`src/rtl/ft_tx_arbiter_if.sv`:
```
// Request/FT-write bundle for ft_tx_arbiter: per-channel word streams in, one FT write stream out.
interface ft_tx_arbiter_if #(
    parameter int unsigned BUS_WIDTH = 16,
    parameter int unsigned CHANNELS  = 4
);
    logic [CHANNELS*BUS_WIDTH-1:0] req_data;
    logic [CHANNELS-1:0]           req_valid;
    logic [CHANNELS-1:0]           req_last;
    logic [CHANNELS-1:0]           req_ready;
    logic [BUS_WIDTH-1:0]          ui_din;
    logic [BUS_WIDTH/8-1:0]        ui_din_be;
    logic                          ui_din_valid;
    logic                          ui_din_full;
    logic [1:0]                    active_ch;
    logic                          busy;

    // arbiter side
    modport master (
        input  req_data, req_valid, req_last, ui_din_full,
        output req_ready, ui_din, ui_din_be, ui_din_valid, active_ch, busy
    );

    // requester / FT FIFO side
    modport slave (
        output req_data, req_valid, req_last, ui_din_full,
        input  req_ready, ui_din, ui_din_be, ui_din_valid, active_ch, busy
    );
endinterface

```
`src/rtl/ft_tx_arbiter.sv`:
```
// Round-robin arbiter framing per-channel bursts (header + data) into one FT write stream.
// Optional trailer word per burst is enabled by defining FT_ARB_TRAILER_EN.
module ft_tx_arbiter #(
    parameter int unsigned BUS_WIDTH = 16,
    parameter int unsigned CHANNELS  = 4,
    parameter int unsigned MAX_BURST = 64
) (
    input  logic              clk,
    input  logic              rst_n,
    ft_tx_arbiter_if.master   bus
);

    typedef enum logic [1:0] {
        IDLE   = 2'd0,
        HEADER = 2'd1,
        DATA   = 2'd2
`ifdef FT_ARB_TRAILER_EN
        ,
        TRAILER = 2'd3
`endif
    } state_t;

    state_t               state;
    state_t               state_next;
    logic [1:0]           rr_ptr;
    logic [1:0]           active_ch;
    logic [1:0]           grant_ch;
    logic [1:0]           next_ptr;
    logic [7:0]           beat;
    logic                 busy;
    logic                 any_req;
    logic [BUS_WIDTH-1:0] sel_data;
    logic                 sel_valid;
    logic                 sel_last;
    logic [CHANNELS-1:0]  sel_onehot;
    logic [BUS_WIDTH-1:0] header_word;
    logic [BUS_WIDTH-1:0] trailer_word;
    logic                 data_write;
    logic                 burst_end;
    logic [BUS_WIDTH-1:0] din;
    logic                 din_valid;
    logic [CHANNELS-1:0]  ready;

    // First requester at or after rr_ptr, scanning round-robin.
    always_comb begin
        any_req  = 1'b0;
        grant_ch = '0;
        for (int unsigned off = 0; off < CHANNELS; off++) begin
            for (int unsigned i = 0; i < CHANNELS; i++) begin
                if (!any_req && bus.req_valid[i] &&
                    ((32'(rr_ptr) + off) % CHANNELS) == i) begin
                    any_req  = 1'b1;
                    grant_ch = 2'(i);
                end
            end
        end
    end

    always_comb begin
        sel_data   = '0;
        sel_valid  = 1'b0;
        sel_last   = 1'b0;
        sel_onehot = '0;
        for (int unsigned i = 0; i < CHANNELS; i++) begin
            if (active_ch == 2'(i)) begin
                sel_data      = bus.req_data[i*BUS_WIDTH +: BUS_WIDTH];
                sel_valid     = bus.req_valid[i];
                sel_last      = bus.req_last[i];
                sel_onehot[i] = 1'b1;
            end
        end
    end

    assign next_ptr = 2'((32'(active_ch) + 1) % CHANNELS);

    always_comb begin
        header_word        = '0;
        header_word[15:0]  = {8'hA5, 6'd0, active_ch};
        trailer_word       = '0;
        trailer_word[15:0] = {8'h5A, beat};
    end

    always_comb begin
        state_next = state;
        din        = '0;
        din_valid  = 1'b0;
        ready      = '0;
        data_write = 1'b0;
        burst_end  = 1'b0;
        case (state)
            IDLE: begin
                if (any_req) state_next = HEADER;
            end
            HEADER: begin
                din       = header_word;
                din_valid = !bus.ui_din_full;
                if (!bus.ui_din_full) state_next = DATA;
            end
            DATA: begin
                din       = sel_data;
                ready     = bus.ui_din_full ? '0 : sel_onehot;
                din_valid = sel_valid && !bus.ui_din_full;
                if (din_valid) begin
                    data_write = 1'b1;
                    if (sel_last || (beat + 8'd1) == 8'(MAX_BURST)) begin
                        burst_end = 1'b1;
`ifdef FT_ARB_TRAILER_EN
                        state_next = TRAILER;
`else
                        state_next = IDLE;
`endif
                    end
                end
            end
`ifdef FT_ARB_TRAILER_EN
            TRAILER: begin
                din       = trailer_word;
                din_valid = !bus.ui_din_full;
                if (!bus.ui_din_full) state_next = IDLE;
            end
`endif
            default: state_next = IDLE;
        endcase
    end

    always_ff @(posedge clk or negedge rst_n) begin
        if (!rst_n) begin
            state     <= IDLE;
            rr_ptr    <= '0;
            active_ch <= '0;
            beat      <= '0;
            busy      <= 1'b0;
        end else begin
            state <= state_next;
            busy  <= (state_next != IDLE);
            if (state == IDLE && any_req) begin
                active_ch <= grant_ch;
                beat      <= '0;
            end
            if (data_write) beat <= beat + 8'd1;
            if (burst_end) rr_ptr <= next_ptr;
        end
    end

    assign bus.ui_din       = din;
    assign bus.ui_din_valid = din_valid;
    assign bus.ui_din_be    = '1;
    assign bus.req_ready    = ready;
    assign bus.active_ch    = active_ch;
    assign bus.busy         = busy;

endmodule

```
`src/flat_wrapper.sv`:
```
// flat-port wrapper written by rule: the top's interface ports become plain ports
module ft_tx_arbiter_flat 
#(
    parameter int unsigned BUS_WIDTH = 16,
    parameter int unsigned CHANNELS  = 4,
    parameter int unsigned MAX_BURST = 64
)
  (clk, rst_n, bus_req_data, bus_req_valid, bus_req_last, bus_ui_din_full, bus_req_ready, bus_ui_din, bus_ui_din_be, bus_ui_din_valid, bus_active_ch, bus_busy);
  ft_tx_arbiter_if #(.BUS_WIDTH(BUS_WIDTH), .CHANNELS(CHANNELS)) bus_i ();
  input  logic clk;
  input  logic rst_n;
  input wire logic [$bits(bus_i.req_data)-1:0] bus_req_data;
  input wire logic [$bits(bus_i.req_valid)-1:0] bus_req_valid;
  input wire logic [$bits(bus_i.req_last)-1:0] bus_req_last;
  input wire logic [$bits(bus_i.ui_din_full)-1:0] bus_ui_din_full;
  output wire logic [$bits(bus_i.req_ready)-1:0] bus_req_ready;
  output wire logic [$bits(bus_i.ui_din)-1:0] bus_ui_din;
  output wire logic [$bits(bus_i.ui_din_be)-1:0] bus_ui_din_be;
  output wire logic [$bits(bus_i.ui_din_valid)-1:0] bus_ui_din_valid;
  output wire logic [$bits(bus_i.active_ch)-1:0] bus_active_ch;
  output wire logic [$bits(bus_i.busy)-1:0] bus_busy;
  assign bus_i.req_data = bus_req_data;
  assign bus_i.req_valid = bus_req_valid;
  assign bus_i.req_last = bus_req_last;
  assign bus_i.ui_din_full = bus_ui_din_full;
  assign bus_req_ready = bus_i.req_ready;
  assign bus_ui_din = bus_i.ui_din;
  assign bus_ui_din_be = bus_i.ui_din_be;
  assign bus_ui_din_valid = bus_i.ui_din_valid;
  assign bus_active_ch = bus_i.active_ch;
  assign bus_busy = bus_i.busy;
  ft_tx_arbiter #(.BUS_WIDTH(BUS_WIDTH), .CHANNELS(CHANNELS), .MAX_BURST(MAX_BURST)) u_core (.clk(clk), .rst_n(rst_n), .bus(bus_i));
endmodule
```
`config.mk`:
```
export PLATFORM = asap7
export DESIGN_NAME = ft_tx_arbiter_flat
export DESIGN_NICKNAME = d
export VERILOG_FILES = /design/src/rtl/ft_tx_arbiter_if.sv /design/src/rtl/ft_tx_arbiter.sv /design/src/flat_wrapper.sv
export SDC_FILE = /design/constraint.sdc
export NUM_CORES = 1
export LEC_CHECK = 0
export BUFFER_PORTS_ARGS = -buffer_cell BUFx4_ASAP7_75t_R
export CORE_ASPECT_RATIO = 0.7
export CORE_MARGIN = 1
export CORE_UTILIZATION = 53
export CORNER = BC
export CTS_BUF_LIST = BUFx8_ASAP7_75t_R
export CTS_CLUSTER_DIAMETER = 15
export DETAILED_ROUTE_END_ITERATION = 12
export HOLD_SLACK_MARGIN = 12.0
export PLACE_DENSITY_LB_ADDON = 0.3
export SLEW_MARGIN = 20
export SYNTH_ARGS = -nofsm -noshare
export SYNTH_HDL_FRONTEND = slang
export SYNTH_SLANG_ARGS = --single-unit
```
`constraint.sdc`:
```
# times in ps, capacitances in fF
create_clock -name clk -period 452 [get_ports clk]
set_input_delay 90.4 -clock clk [delete_from_list [all_inputs] [get_ports clk]]
set_output_delay 90.4 -clock clk [all_outputs]
set_load 0.5 [all_outputs]
```
==> implementation parameters <==
Parameter                              Value

STA
  Period Utilization, post-route    roughly 72%
  Post-Route Setup TNS    0 ps
  WHS    51.3 ps
  Skew final    1.05 ps
  Setup violations, final    0
  Unrepaired setup endpoints after global routing    false
  Max-slew violation total from the final report    0
  Rel. slew slack    about 72%
  Hold violation count in the final report    0
  Pin slew with the least headroom to its limit    88.5 ps
  Post-route minimum period    326 ps
  Fmax achieved    3.07 GHz

Worst setup path
  Endpoint arrival time on the critical path    235 ps
  Critical path, cell by cell    BUFx3 > AND2x2 > AO21x1 > AND2x2 > AO21x1 > AO21x1 > BUFx4
  Family with the most delay on the worst path    buffers and inverters
  CP bufs+invs    2
  Critical path fanouts, max    47
  Library cell appearing most often on the critical path    AO21x1
  CP Class    reg2out
  Startpoint types    flip-flop
  Worst stage delay on the critical path    around 45 ps
  Worst path required time    362 ps
  CP Capture Type    primary output
  Internal reg-to-reg setup slack    224 ps
  Slowest stage cell on the critical path    DFFASRHQNx1

Placement
  Port Buffer Count    98
  Gp weighted congestion    roughly 0.54
  Number of placed instances with taps included    377
  Placed wire-length estimate after detailed placement    529 um

Global route
  Via count of the first global-routing pass    2415
  Remaining global-route overflow    0
  Peak-usage layer in the global routing report    M2
  GRT Resource Usage Total    10.3%
  GR M3 Demand/Resource    19.0%
  Largest net degree at the start of global routing    48
  Global-route wire length before repair    1.08 mm
  GRT M4 Usage    3.68%
  Global Route M2 Usage    a little under a quarter

Clock tree
  Postcts setup bufs    0
  CTS H-Tree Depth    1
  Sink Count    15
  TritonCTS buffer count    3
  Clock root buffer    BUFx8
  Clk pin slew, worst setup/hold paths    roughly 10 ps
  Maximum root-to-sink buffer count    2
  Source-to-sink clock delay at the later pin of the worst-skew pair    about 33 ps
  # resized after CTS    0
  Clock tree from TritonCTS    built
  CTS Hold Bufs    0

Routing
  Mean routed wirelength per cell    1.75 um
  Total vias in the final route    2537
  Drt first-iter violations    48
  Average vias per placed instance    between 6 and 7
  Post-Route WL    665 um
  Final routed DRC violation total    0
  Number of nets still failing antenna checks after routing    0
  Number of optimization iterations in the first detailed-route pass    4

Floorplanning
  Io pins    101
  Area of the core    between 40 and 50 um2
  Horizontal die dimension    between 10 and 15 um
  Die Y-Extent    just under 8 um
  Initial Utilization    54.8%
  Total Die Area    80.7 um2
  Standard-cell row count    21

Layout
  Final-stage net count    415
  Layout area overhead    43.1%
  Utilization after layout    roughly four fifths
  Count of non-filler cells in the finished layout    between 300 and 400
  Fill cells    262
  Area taken by flip-flops and latches    5.69 um2
  Multi-input logic area    17.2 um2
  Share of post-route cells with drive strength above 1    54.9%
  ANT cells    0

Logic synthesis
  Post-Synthesis Cells    238
  Unique cell type count in the Yosys netlist    30
  Warnings from Yosys    1
  Per-instance average area after synthesis    0.108 um2
  Portion of the post-synthesis area used by sequential elements    22.2%
  Summed instance area of the synthesized netlist    about 26 um2
  Number of register bits inferred by synthesis    15

Power
  Reported leakage power    23.5 nW
  Max rail drop VDD    6.44 mV
  Power Dens Cells    14400 nW/um2

Min path
  Worst Hold Class    reg2reg

Job
  Count of max-cap constraint violations    0

Run status
  Outcome    completed
final timing paths:
kind | from | to | depth (start not counted)
worst max-delay path | u_core.bus.active_ch[0] | bus_ui_din[15] | 7
worst min register to register | u_core.beat[5] | u_core.beat[5] | 2
worst max register to register | u_core.bus.active_ch[0] | u_core.beat[5] | 6
min in group asynchronous | rst_n | u_core.beat[1] | 1
max in group asynchronous | rst_n | u_core.beat[3] | 1
worst min-delay path | u_core.beat[5] | u_core.beat[5] | 2
cells in the final DEF (no fill, tap or decap), types with 2 or more instances in the layout:
master	instances
BUFx3	2
INVx2	2
AND4x1	5
NOR2x1	2
OR2x2	15
AO21x1	52
AO32x1	4
INVx1	22
BUFx8	3
NAND2x1	7
OR3x2	2
AND2x2	34
OR4x1	3
BUFx4	98
OA211x2	18
OA21x2	8
OR3x1	17
DFFASRHQNx1	15
OAI21x1	3
TIEHIx1	17
through the flow:
stage                     worst slack, ps  total power, W  cell area [um2]
after floorplan                       196        0.000402             26.4
after global placement                155        0.000478             36.1
after detailed placement              154        0.000482             36.1
after CTS                             128        0.000531             36.7
after global routing                  122        0.000550             36.7
final                                 126        0.000530             36.7
cell families after synthesis:
kind of cell / share of synthesized area, %
AOI/OAI and AO/OA: 35.3
and+or+nand+nor: 31.1
buffers and inverters: 10.6
DFF: 22.2
xor gates and xnor gates: 0.625
other: 0.170
final cells by class:
| type | instances | area share [%] |
|---|---|---|
| multi-input cells | 179 | 46.8 |
| flip-flops and latches | 15 | 15.5 |
| repair buffers | 100 | 27.7 |
| clock inverters | 1 | 0.159 |
| inverters | 24 | 3.02 |
| well taps | 42 | 3.33 |
| clock buffers | 3 | 1.43 |
| tie cells | 17 | 2.02 |
cell usage after synthesis:
| library cell | count | area share (%) |
|---|---|---|
| BUFx3 | 6 | 2.0 |
| AOI22x1 | 1 | 0.57 |
| NOR2x1 | 2 | 0.68 |
| DFFASRHQNx1 | 15 | 22 |
| OA22x2 | 1 | 0.57 |
| OA31x2 | 1 | 0.85 |
| BUFx2 | 11 | 3.1 |
| INVx1 | 22 | 3.8 |
| AND3x1 | 1 | 0.34 |
| AND4x1 | 5 | 2.0 |
| NOR3x1 | 1 | 0.63 |
| NAND2x1 | 7 | 2.4 |
| AND2x2 | 34 | 12 |
| OR4x1 | 3 | 1.2 |
| AOI21x1 | 1 | 0.45 |
| NAND3x1 | 1 | 0.63 |
| INVx2 | 1 | 0.23 |
| OAI21x1 | 3 | 1.4 |
| AO221x1 | 1 | 0.57 |
| BUFx6f | 2 | 1.1 |
| OR3x2 | 2 | 0.80 |
| AO21x1 | 52 | 18 |
| AO32x1 | 4 | 1.8 |
| OA211x2 | 18 | 8.2 |
| TIEHIx1 | 1 | 0.17 |
| OR2x2 | 15 | 5.1 |
| XOR2x2 | 1 | 0.63 |
| INVx4 | 1 | 0.34 |
| OR3x1 | 17 | 5.8 |
| OA21x2 | 8 | 3.2 |
sequential cells by signal, indices dropped and copies added (netlist names):
name and cells:
u_core.beat 8, u_core.bus.busy 1, u_core.state 2, u_core.bus.active_ch 2, u_core.rr_ptr 2
tightest hold or removal path, stage by stage, from the launching register on:
cell and delay [ps]:
DFFASRHQNx1 44, OAI21x1 7, OA21x2 12
layer usage:
layer / part of all wire [%] / routed length [um] / vias up
M7: 0 / 0 / -
M6: 0 / 0 / 0
M5: 8.3 / 55 / 0
M4: 11 / 73 / 68
M3: 45 / 298 / 193
M2: 36 / 237 / 1263
M1: - / - / 1013
where the power goes:
part           switching [W]  leakage [nW]  internal, W  total (W)
Sequential         0.0000184          1.63    0.0000642  0.0000826
Combinational       0.000169          21.4     0.000229   0.000398
Clock              0.0000180         0.489    0.0000307  0.0000488
(Power assumes the default switching activity.)
